## config.mk

```make
export PLATFORM = ihp-sg13g2
export DESIGN_NAME = eqed_inject_ctrl
export DESIGN_NICKNAME = d
export VERILOG_FILES = /design/src/rtl/eqed_inject_ctrl.sv
export SDC_FILE = /design/constraint.sdc
export NUM_CORES = 1
export LEC_CHECK = 0
export ABC_AREA = 1
export BUFFER_PORTS_ARGS = -buffer_cell sg13g2_buf_2
export CELL_PAD_IN_SITES_DETAIL_PLACEMENT = 0
export CELL_PAD_IN_SITES_GLOBAL_PLACEMENT = 1
export CORE_UTILIZATION = 42
export CTS_CLUSTER_SIZE = 8
export DETAILED_ROUTE_END_ITERATION = 16
export PLACE_DENSITY_LB_ADDON = 0.12
export RECOVER_POWER = 100
export SLEW_MARGIN = 10
export SYNTH_ARGS = -nofsm -noshare
export SYNTH_HDL_FRONTEND = slang
export SYNTH_SLANG_ARGS = --single-unit
```

## constraint.sdc

```tcl
create_clock -name clk -period 2 [get_ports clk]
set_clock_uncertainty 0.1 [all_clocks]
set_input_delay 0.2 -clock clk [delete_from_list [all_inputs] [get_ports clk]]
set_output_delay 0.2 -clock clk [all_outputs]
set_load 0.05 [all_outputs]
```

## src/rtl/eqed_inject_ctrl.sv

```systemverilog
// eqed_inject_ctrl: single bit-flip injection controller for EQED runs.
// A run lasts `window` cycles. During the run the block compresses misr_in
// into a MISR signature, and it can issue at most one one-hot flip to the
// DUT muxes, at a chosen cycle offset.
// Ports:
//   clk, rst        clock; synchronous active-high reset
//   start, abort    begin a run (IDLE only); cancel a run (RUN only)
//   inj_en/sel/cyc  injection enable, target flop index, RUN offset
//   window          RUN length in cycles (0 goes straight to DONE)
//   misr_in         data compressed on every RUN cycle
//   flip            one-hot flip select (combinational)
//   busy/done       state is RUN / one-cycle end-of-run pulse
//   injected        sticky: a flip was issued during this run
//   cycle           current RUN offset
//   signature       MISR value
module eqed_inject_ctrl #(
    parameter int                NUM_FF = 8,
    parameter int                SEL_W  = 4,
    parameter int                MISR_W = 6,
    parameter int                IN_W   = 2,
    parameter logic [MISR_W-1:0] TAPS   = 6'b110000,
    parameter logic [MISR_W-1:0] SEED   = 6'b000001,
    parameter int                WIN_W  = 10
) (
    input  logic              clk,
    input  logic              rst,
    input  logic              start,
    input  logic              abort,
    input  logic              inj_en,
    input  logic [SEL_W-1:0]  inj_sel,
    input  logic [WIN_W-1:0]  inj_cycle,
    input  logic [WIN_W-1:0]  window,
    input  logic [IN_W-1:0]   misr_in,
    output logic [NUM_FF-1:0] flip,
    output logic              busy,
    output logic              done,
    output logic              injected,
    output logic [WIN_W-1:0]  cycle,
    output logic [MISR_W-1:0] signature
);

    typedef enum logic [1:0] {
        IDLE = 2'd0,
        RUN  = 2'd1,
        DONE = 2'd2
    } state_e;

    state_e              state_q, state_d;
    logic                en_q, en_d;
    logic [SEL_W-1:0]    sel_q, sel_d;
    logic [WIN_W-1:0]    icyc_q, icyc_d;
    logic [WIN_W-1:0]    win_q, win_d;
    logic [WIN_W-1:0]    cycle_q, cycle_d;
    logic [MISR_W-1:0]   sig_q, sig_d;
    logic                inj_q, inj_d;
    logic                busy_q;
    logic                done_q;

    logic                sel_ok;
    logic                fire;
    logic                fb;
    logic [MISR_W-1:0]   sig_step;
    logic                last;

    // An out-of-range select never fires. An out-of-range inject cycle
    // never matches, because cycle stays below the window while in RUN.
    assign sel_ok = (int'(sel_q) < NUM_FF);

    assign fire = (state_q == RUN) && en_q && !inj_q && !abort
                  && (cycle_q == icyc_q) && sel_ok;

    assign flip = fire ? (NUM_FF'(1) << sel_q) : '0;

    assign fb       = ^(sig_q & TAPS);
    assign sig_step = {sig_q[MISR_W-2:0], fb} ^ MISR_W'(misr_in);

    // win_q is never zero in RUN, so the subtraction cannot wrap.
    assign last = (cycle_q == (win_q - 1'b1));

    always_comb begin
        state_d = state_q;
        en_d    = en_q;
        sel_d   = sel_q;
        icyc_d  = icyc_q;
        win_d   = win_q;
        cycle_d = cycle_q;
        sig_d   = sig_q;
        inj_d   = inj_q;

        unique case (state_q)
            IDLE: begin
                if (start) begin
                    en_d    = inj_en;
                    sel_d   = inj_sel;
                    icyc_d  = inj_cycle;
                    win_d   = window;
                    cycle_d = '0;
                    sig_d   = SEED;
                    inj_d   = 1'b0;
                    state_d = (window == '0) ? DONE : RUN;
                end
            end
            RUN: begin
                // Abort freezes signature, cycle and the injected flag.
                if (abort) begin
                    state_d = IDLE;
                end else begin
                    sig_d   = sig_step;
                    cycle_d = cycle_q + 1'b1;
                    if (fire) begin
                        inj_d = 1'b1;
                    end
                    if (last) begin
                        state_d = DONE;
                    end
                end
            end
            DONE: begin
                state_d = IDLE;
            end
            default: begin
                state_d = IDLE;
            end
        endcase
    end

    always_ff @(posedge clk) begin
        if (rst) begin
            state_q <= IDLE;
            en_q    <= 1'b0;
            sel_q   <= '0;
            icyc_q  <= '0;
            win_q   <= '0;
            cycle_q <= '0;
            sig_q   <= SEED;
            inj_q   <= 1'b0;
            busy_q  <= 1'b0;
            done_q  <= 1'b0;
        end else begin
            state_q <= state_d;
            en_q    <= en_d;
            sel_q   <= sel_d;
            icyc_q  <= icyc_d;
            win_q   <= win_d;
            cycle_q <= cycle_d;
            sig_q   <= sig_d;
            inj_q   <= inj_d;
            busy_q  <= (state_d == RUN);
            done_q  <= (state_d == DONE);
        end
    end

    assign busy      = busy_q;
    assign done      = done_q;
    assign injected  = inj_q;
    assign cycle     = cycle_q;
    assign signature = sig_q;

endmodule
```

* Yosys cells after proc, flatten, opt, wreduce, memory -nomap -nowiden
Cells that the tools add are included.
Operators by class: $add $sub $neg 2, magnitude comparators 1, equality and inequality tests 8, shifts and indexed selects 1, muxes and demuxes 16, bitwise logic cells 1, reduce and logical (&&, ||, !) cells 14
Operator list (count):
- 10-bit equality test | 2
- 10-bit two-way mux | 2
- 10-bit one-hot mux with 2 select lines | 1
- 6-bit two-way mux | 2
- 6-bit one-hot mux with 2 select lines | 1
- 10-bit by 1-bit adder with 10-bit output (second input constant) | 1
- 10-bit zero test | 1
- 10-bit by 1-bit subtractor with 10-bit output (second input constant) | 1
- 2-bit two-way mux | 4
- 8-bit two-way mux | 1
- 1-bit by 4-bit << shifter with 8-bit output (first input constant) | 1
- 2-bit != test (second input constant) | 3
- 6-bit parity | 1
- 6-bit by 2-bit XOR with 6-bit output | 1
- 1-bit logical AND | 5
- 2-bit by 1-bit equality test with 1-bit output (second input constant) | 2
- 4-bit < comparator (second input constant) | 1
- 2-bit one-hot mux with 2 select lines | 1
- 4-bit AND reduction | 1
- 1-bit two-way mux | 3
- 3-bit AND reduction | 1
- 2-bit equality test (second input constant) | 1
- 1-bit zero test | 2
- 2-bit zero test | 1
- other kinds (3) | 3
Word-level totals: register bits 46, input port bits 31, output and inout bits 27, logic and storage cells 53

* Logic depth before layout (Yosys ltp)
Gate-level depths: netlist of the first run.
word-level depth 9, gate-level depth with buffers 14, gate-level depth less buffers 14

* Worst setup path before layout of the first run
No wires, ideal clock.
kind reg-to-output, start register cycle_q[3] (netlist: cycle[3]), end output flip[0], arrival 1.587 ns, required time 1.700 ns, path slack 0.113 ns, stages on the path, launching flop included 9, path buffers 0, cells stage by stage dfrbpq_1 -> inv_1 -> nand2_1 -> and4_1 -> inv_1 -> nor4_1 -> nor2b_1 -> nand2_1 -> nor3_1
Between the ends: word-level cells in the longest chain between the ends 4
RTL lines:
- start, declared | line 53 | logic [WIN_W-1:0] cycle_q, cycle_d;
- start signal, assigned | line 145 | cycle_q <= cycle_d;
- 10-bit equality test | line 70 | && (cycle_q == icyc_q) && sel_ok;
- 1-bit logical AND (2 in series) | line 70
- 8-bit two-way mux | line 72 | assign flip = fire ? (NUM_FF'(1) << sel_q) : '0;
- end, declared | line 34 | output logic [NUM_FF-1:0] flip,
Every way passes these cells.

* Worst setup path in the final report of the first run
start register cycle_q[7] (netlist: cycle[7]), end output flip[7]
The elaborated chain is that of the path after synthesis.

==> impl_metrics.yaml, run 1 <==
place:
  placed_area_um2: 5230
  port_buffers: 57
  gp_congestion: 0.500
  dp_hpwl_um: 7380
cts:
  clk_latency_ps: 230
  htreeDepth: 3
  cts_hold_buf: 0
  clock-sinks: 44
  path_clk_slew_ps: 40
  clk_path_buf_depth: 2
  cts_made_buffers: 9
  cts-root-buf: "buf_4"
  cts_tree: "done"
floorplan:
  num_rows: 26
  core_um2: 9950
  initial_core_util_pct: 43.8
  pin_count: 58
  die_h_um: 137
  die_w_um: 137
  nWellTaps: 0
  die_area_um2: 18700
logic_synthesis:
  synthDistinctLibCells: 24
  synth_seq_cells: 44
  syn_area_per_cell_um2: 14.2
  synth_warnings: 1
  yosysSeqAreaShare_pct: 49.4
  syn-cell-area_um2: 4360
  syn_inst: 307
  synth-main-ff-cell: "dfrbpq_1"
drt:
  via_count: 2225
  initialDrtViolationCount: 186
  final_antenna_net_count: 0
  drc: 0
  routedWlPerCell_um: 21.2
  postRouteWirelength_um: 9020
  first_pass_iters: 4
  viasPerCell: 5.22
sta:
  finalSetupViolCount: 0
  relSlewSlack_pct: 87.4
  rsz0062_at_grt: "no"
  hold_viol_final: 0
  tightest_slew_ps: 316
  min_period_over_period_pct: 91.5
  final.min_clock_period_ps: 1830
  drv_fanout: 0
  fin_tns_setup_ps: 0
  max_freq_mhz: 546
  hold_ws_ps: 42.9
  slew_violations: 0
setup_path:
  path_class: "register to primary output"
  slowest_delay_ps: 230
  crit_path_max_fanout: 5
  ff2ff_path_depth: 11
  worst-endpoint-arrival_ps: 1530
  worst-path-stages: 9
  crit_buf_inv: 2
  cp-start-kind: "register"
  end_kind: "primary output"
  cpMaxStageDelayCell: "dfrbpq_1"
  path_delay_family: "simple AND/OR/NAND/NOR gates"
  worst-endpoint-required_ps: 1700
  crit_chain: "inv_2 > nor2_1 > nor4_2 > nand2_1 > nor4_1 > nor2b_2 > nand2_2 > nor3_1 > buf_2"
finish:
  diodes: 0
  area_growth_pct: 23.1
  fin_area_um2: 5370
  nets: 455
  drive_gt1_share_pct: 14.3
hold_path:
  min_path_cells: 2
  hp-class: "input port to register"
grt:
  track_usage_pct: 6.88
  grt_start_max_net_pins: 9
  antenna_found_initial: 0
  grt-ovfl-total: 0
  grt_pass1_vias: 2291
  grt_first_pass_wirelength_um: 14400
pwr:
  ir_drop_mv: 4.03
  power.density_nw_per_um2: 342
  power_leakage_nw: 298
  total_power_mw: 1.84
job:
  drv_cap: 0
run_status:
  status: "complete, no violations"
==> area by class of cell <==
| cell class | count | area [um2] |
|---|---|---|
| Sequential cell | 44 | 2160 |
| Clock inverter | 4 | 21.8 |
| Tie cell | 44 | 319 |
| Inverter | 44 | 245 |
| Timing Repair Buffer | 72 | 591 |
| Clock buffer | 9 | 131 |
| Multi-Input combinational cell | 209 | 1900 |
| Fill cell | 617 | 4590 |
==> stage by stage <==
step                util (%)  std cells  worst slack [ps]
finish                  53.9        426               170
detailed placement      52.5        412               256
CTS                     54.1        425              18.2
global route            53.9        426              17.9
floorplan                  -        350               113
global placement        52.5        412               288
==> cell usage after synthesis (all sizes together), types with 2 or more instances <==
cell / number / share of area [%]
a21oi: 39 / 8.1
a22oi: 2 / 0.50
buf: 9 / 1.5
dfrbpq: 44 / 49
inv: 44 / 5.5
nand2: 48 / 8.2
nand3: 11 / 2.3
nand4: 3 / 0.75
nor2: 27 / 4.7
nor2b: 4 / 0.92
nor3: 22 / 5.1
nor4: 6 / 1.5
o21ai: 32 / 6.7
xnor2: 11 / 3.7
==> per-layer routing <==
metal | global-route usage [%] | vias to the layer above | wire (um)
Metal5 | 0 | - | 0
Metal1 | - | 1241 | -
Metal2 | 17.1 | 961 | 4790
Metal3 | 11.1 | 23 | 4150
Metal4 | 0 | 0 | 84
==> logic make-up after synthesis <==
group,synth area share [%]
AO/OA/AOI/OAI,15.3
XOR/XNOR,4.00
buffers and inverters,7.03
flip-flops,49.4
other,0.166
AND/OR/NAND/NOR,24.1
==> cell usage in the layout, fill, tap and decap left out, drive strengths merged, types with 2 or more instances in the layout <==
cell / n
buf: 81
inv: 48
nand2: 48
tiehi: 44
dfrbpq: 44
a21oi: 39
o21ai: 32
nor2: 27
nor3: 22
xnor2: 11
nand3: 11
nor4: 6
nor2b: 4
nand4: 3
a22oi: 2
==> flip-flops by register name (all words and copies together), names as in the netlist <==
name       count
icyc_q        10
injected       1
signature      6
en_q           1
state_q        2
win_q         10
sel_q          4
cycle         10
==> path summary, 6_finish.rpt <==
check / start / to / slack [ps]
worst min register to register: en_q / en_q / 200
worst max register to register: state_q[0] / cycle[8] / 240
worst min-delay path: rst / signature[1] / 40
worst max-delay path: cycle[7] / flip[7] / 170
==> what timing repair did <==
| item | CTS | global route |
|---|---|---|
| gates resized for setup | 2 | 7 |
| setup endpoints to repair | 1 | 8 |
| setup buffers | 0 | 1 |
==> where the power goes <==
part / internal (mW) / total, mW / switching [mW]
clock: 0.171 / 0.372 / 0.200
combinational: 0.0730 / 0.206 / 0.133
sequential: 1.24 / 1.26 / 0.0180
total: 1.49 / 1.84 / 0.351
No activity file was read; power rests on OpenSTA's default activity.
==> inputs of run 2 (changes only) <==
- ABC_AREA: 1 -> default
- CORE_UTILIZATION: 42 -> 43
- GPL_TIMING_DRIVEN: default -> 0
==> run 2 against run 1 <==
Hold slack lost 6.7 ps. Core utilization grew 1.2 points. Total power shrank 2.2%. First-iteration DRC count shrank 51%. Synthesized area grew 0.33%. Wire length grew 1.3%. Worst setup slack gained 2.5 ps. Critical endpoint is now flip[6]. Largest cell class unchanged. Largest power group unchanged.
==> impl_metrics.yaml, run 2 <==
run_status:
  status: "complete, no violations"
floorplan:
  die_h_um: 136
  pin_count: 58
  num_rows: 26
  die_area_um2: 18500
  initial_core_util_pct: 44.4
  die_w_um: 136
  nWellTaps: 0
  core_um2: 9860
logic_synthesis:
  syn_inst: 279
  yosysSeqAreaShare_pct: 49.3
  syn_area_per_cell_um2: 15.7
  syn-cell-area_um2: 4370
  synth_warnings: 1
  synthDistinctLibCells: 30
  netlist_top_cells_count: "nand2_1, dfrbpq_1, a21oi_1"
  synth_seq_cells: 44
  netlist.area_leader.share_pct: 49.3
  synth-main-ff-cell: "dfrbpq_1"
  yosys-top-cells-area: "dfrbpq_1, nand2_1, a21oi_1"
  synth_top_cell_by_area: "dfrbpq_1"
  synthMostInstantiatedCell: "nand2_1"
finish:
  drive_gt1_share_pct: 13.8
  fin_area_um2: 5430
  final_common_cell: "nand2_1"
  mostFrequentLayoutCells: "nand2_1, tiehi, buf_1, dfrbpq_1, buf_2"
  diodes: 0
  multi_input_area_um2: 2080
  n_fill_cell: 603
  area_growth_pct: 24.2
  regArea_um2: 2160
  utilization_pct: 55.1
  nets: 435
drt:
  drc: 0
  wl_metal4_um: 50
  first_pass_iters: 4
  initialDrtViolationCount: 92
  postRouteWirelength_um: 9140
  final_antenna_net_count: 0
  viasPerCell: 5.33
  metal2_length_um: 4990
  wl_metal3_um: 4100
  routedWlPerCell_um: 22.5
  via_count: 2166
grt:
  track_usage_pct: 7.26
  grt_start_max_net_pins: 9
  grt-ovfl-total: 0
  antenna_found_initial: 0
  grt_pass1_vias: 2258
  grt_first_pass_wirelength_um: 14600
sta:
  final.min_clock_period_ps: 1830
  max_freq_mhz: 547
  fin_tns_setup_ps: 0
  relSlewSlack_pct: 86.9
  finalSetupViolCount: 0
  tightest_slew_ps: 328
  hold_viol_final: 0
  rsz0062_at_grt: "no"
  min_period_over_period_pct: 91.4
  slew_violations: 0
  drv_fanout: 0
hold_path:
  min_path_cells: 3
  hp-class: "input port to register"
setup_path:
  crit_buf_inv: 2
  path_class: "register to primary output"
  rr_startpoint: "win_q[1]"
  crit_path_max_fanout: 5
  crit_path_end: "flip[6]"
  worst-endpoint-required_ps: 1700
  crit_chain: "xnor2_1 > nand4_1 > nor4_2 > nand4_1 > buf_2 > nor4_1 > buf_2"
  cp-start-kind: "register"
  slowest_delay_ps: 240
  worstReg2RegEnd: "state_q[1]"
  worst-path-stages: 7
  ff2ff_setup_slack_ps: 450
  worst-endpoint-arrival_ps: 1530
  cpMaxStageDelayCell: "dfrbpq_2"
  path_delay_family: "simple AND/OR/NAND/NOR gates"
  crit_path_start: "cycle[7]"
  ff2ff_path_depth: 6
  end_kind: "primary output"
place:
  port_buffers: 57
  dp_hpwl_um: 7280
  placed_area_um2: 5290
  gp_congestion: 0.501
cts:
  cts-root-buf: "buf_4"
  clk_latency_ps: 230
  cts_tree: "done"
  cts_made_buffers: 9
  clock-sinks: 44
  htreeDepth: 3
  path_clk_slew_ps: 50
  clk_path_buf_depth: 2
pwr:
  power_leakage_nw: 288
  total_power_mw: 1.80
  power.density_nw_per_um2: 331
  ir_drop_mv: 2.95
job:
  drv_cap: 0
run 2: changes by cell type after synthesis, sizes merged, moves of 3 or more:
| cell | before | now |
|---|---|---|
| nand2 | 48 | 65 |
| a21oi | 39 | 34 |
| buf | 9 | 13 |
| o21ai | 32 | 2 |
| nor4 | 6 | 12 |
| and2 | 1 | 5 |
| nand3 | 11 | 7 |
| nand2b | 1 | 5 |
| nor3 | 22 | 10 |
| xor2 | 1 | 18 |
| inv | 44 | 6 |
| nor2 | 27 | 17 |
| nor2b | 4 | 7 |
| a221oi | 0 | 3 |
run 2: per-stage QoR:
step	hold WS (ps)	std cells	setup WS, ps
detailed placement	196	391	97.6
global route	9.98	406	20.2
global placement	190	379	154
CTS	22.5	406	14.2
floorplan	178	322	23.2
finish	36.2	406	172
run 2: worst min-delay path by stage:
stage                     slack [ps]        to  startpoint
after floorplan                  180      en_q        en_q
after global placement           190  sel_q[3]    sel_q[3]
after detailed placement         200      en_q        en_q
after CTS                         20  sel_q[1]  inj_sel[1]
after global routing              10  sel_q[1]  inj_sel[1]
final                             40  sel_q[0]  inj_sel[0]
run 2: repair_timing:
item	CTS	global route
hold buffers	0	0
setup endpoints to repair	8	8
pin swaps	1	1
setup buffers	2	0
gates resized for setup	0	6
run 2: cell type report:
type	count	share of cell area [%]
sequential	44	39.8
multi-input combinational	215	38.2
timing repair buffer	71	10.8
tie	44	5.88
clock buffer	9	2.40
buffer	13	1.87
inverter	6	0.601
clock inverter	4	0.401
run 2: worst register-to-register path, delay by kind of cell, from the launching register on:
kind | cells | stage delay [ps]
xor+xnor | 1 | 110
simple gates | 3 | 620
flops | 1 | 240
compound gates | 2 | 370
run 2: logic make-up after synthesis:
family,count (synthesis),synth area share [%]
xor gates and xnor gates,30,9.95
muxes,1,0.415
AOI/OAI and AO/OA,42,9.25
DFF,44,49.3
other,1,0.166
and+or+nand+nor,142,27.9
buffers and inverters,19,3.07
run 2: layer usage:
layer / up-vias / track usage (%) / share of wire, %
Metal1: 1188 / - / -
Metal2: 960 / 18.1 / 55
Metal3: 18 / 11.7 / 45
Metal4: 0 / 0 / 0.55
Metal5: - / 0 / 0
run 2: power by group:
group	switching [mW]	internal, mW
Clock	0.207	0.172
Combinational	0.102	0.0695
Sequential	0.0211	1.23
Total	0.330	1.47
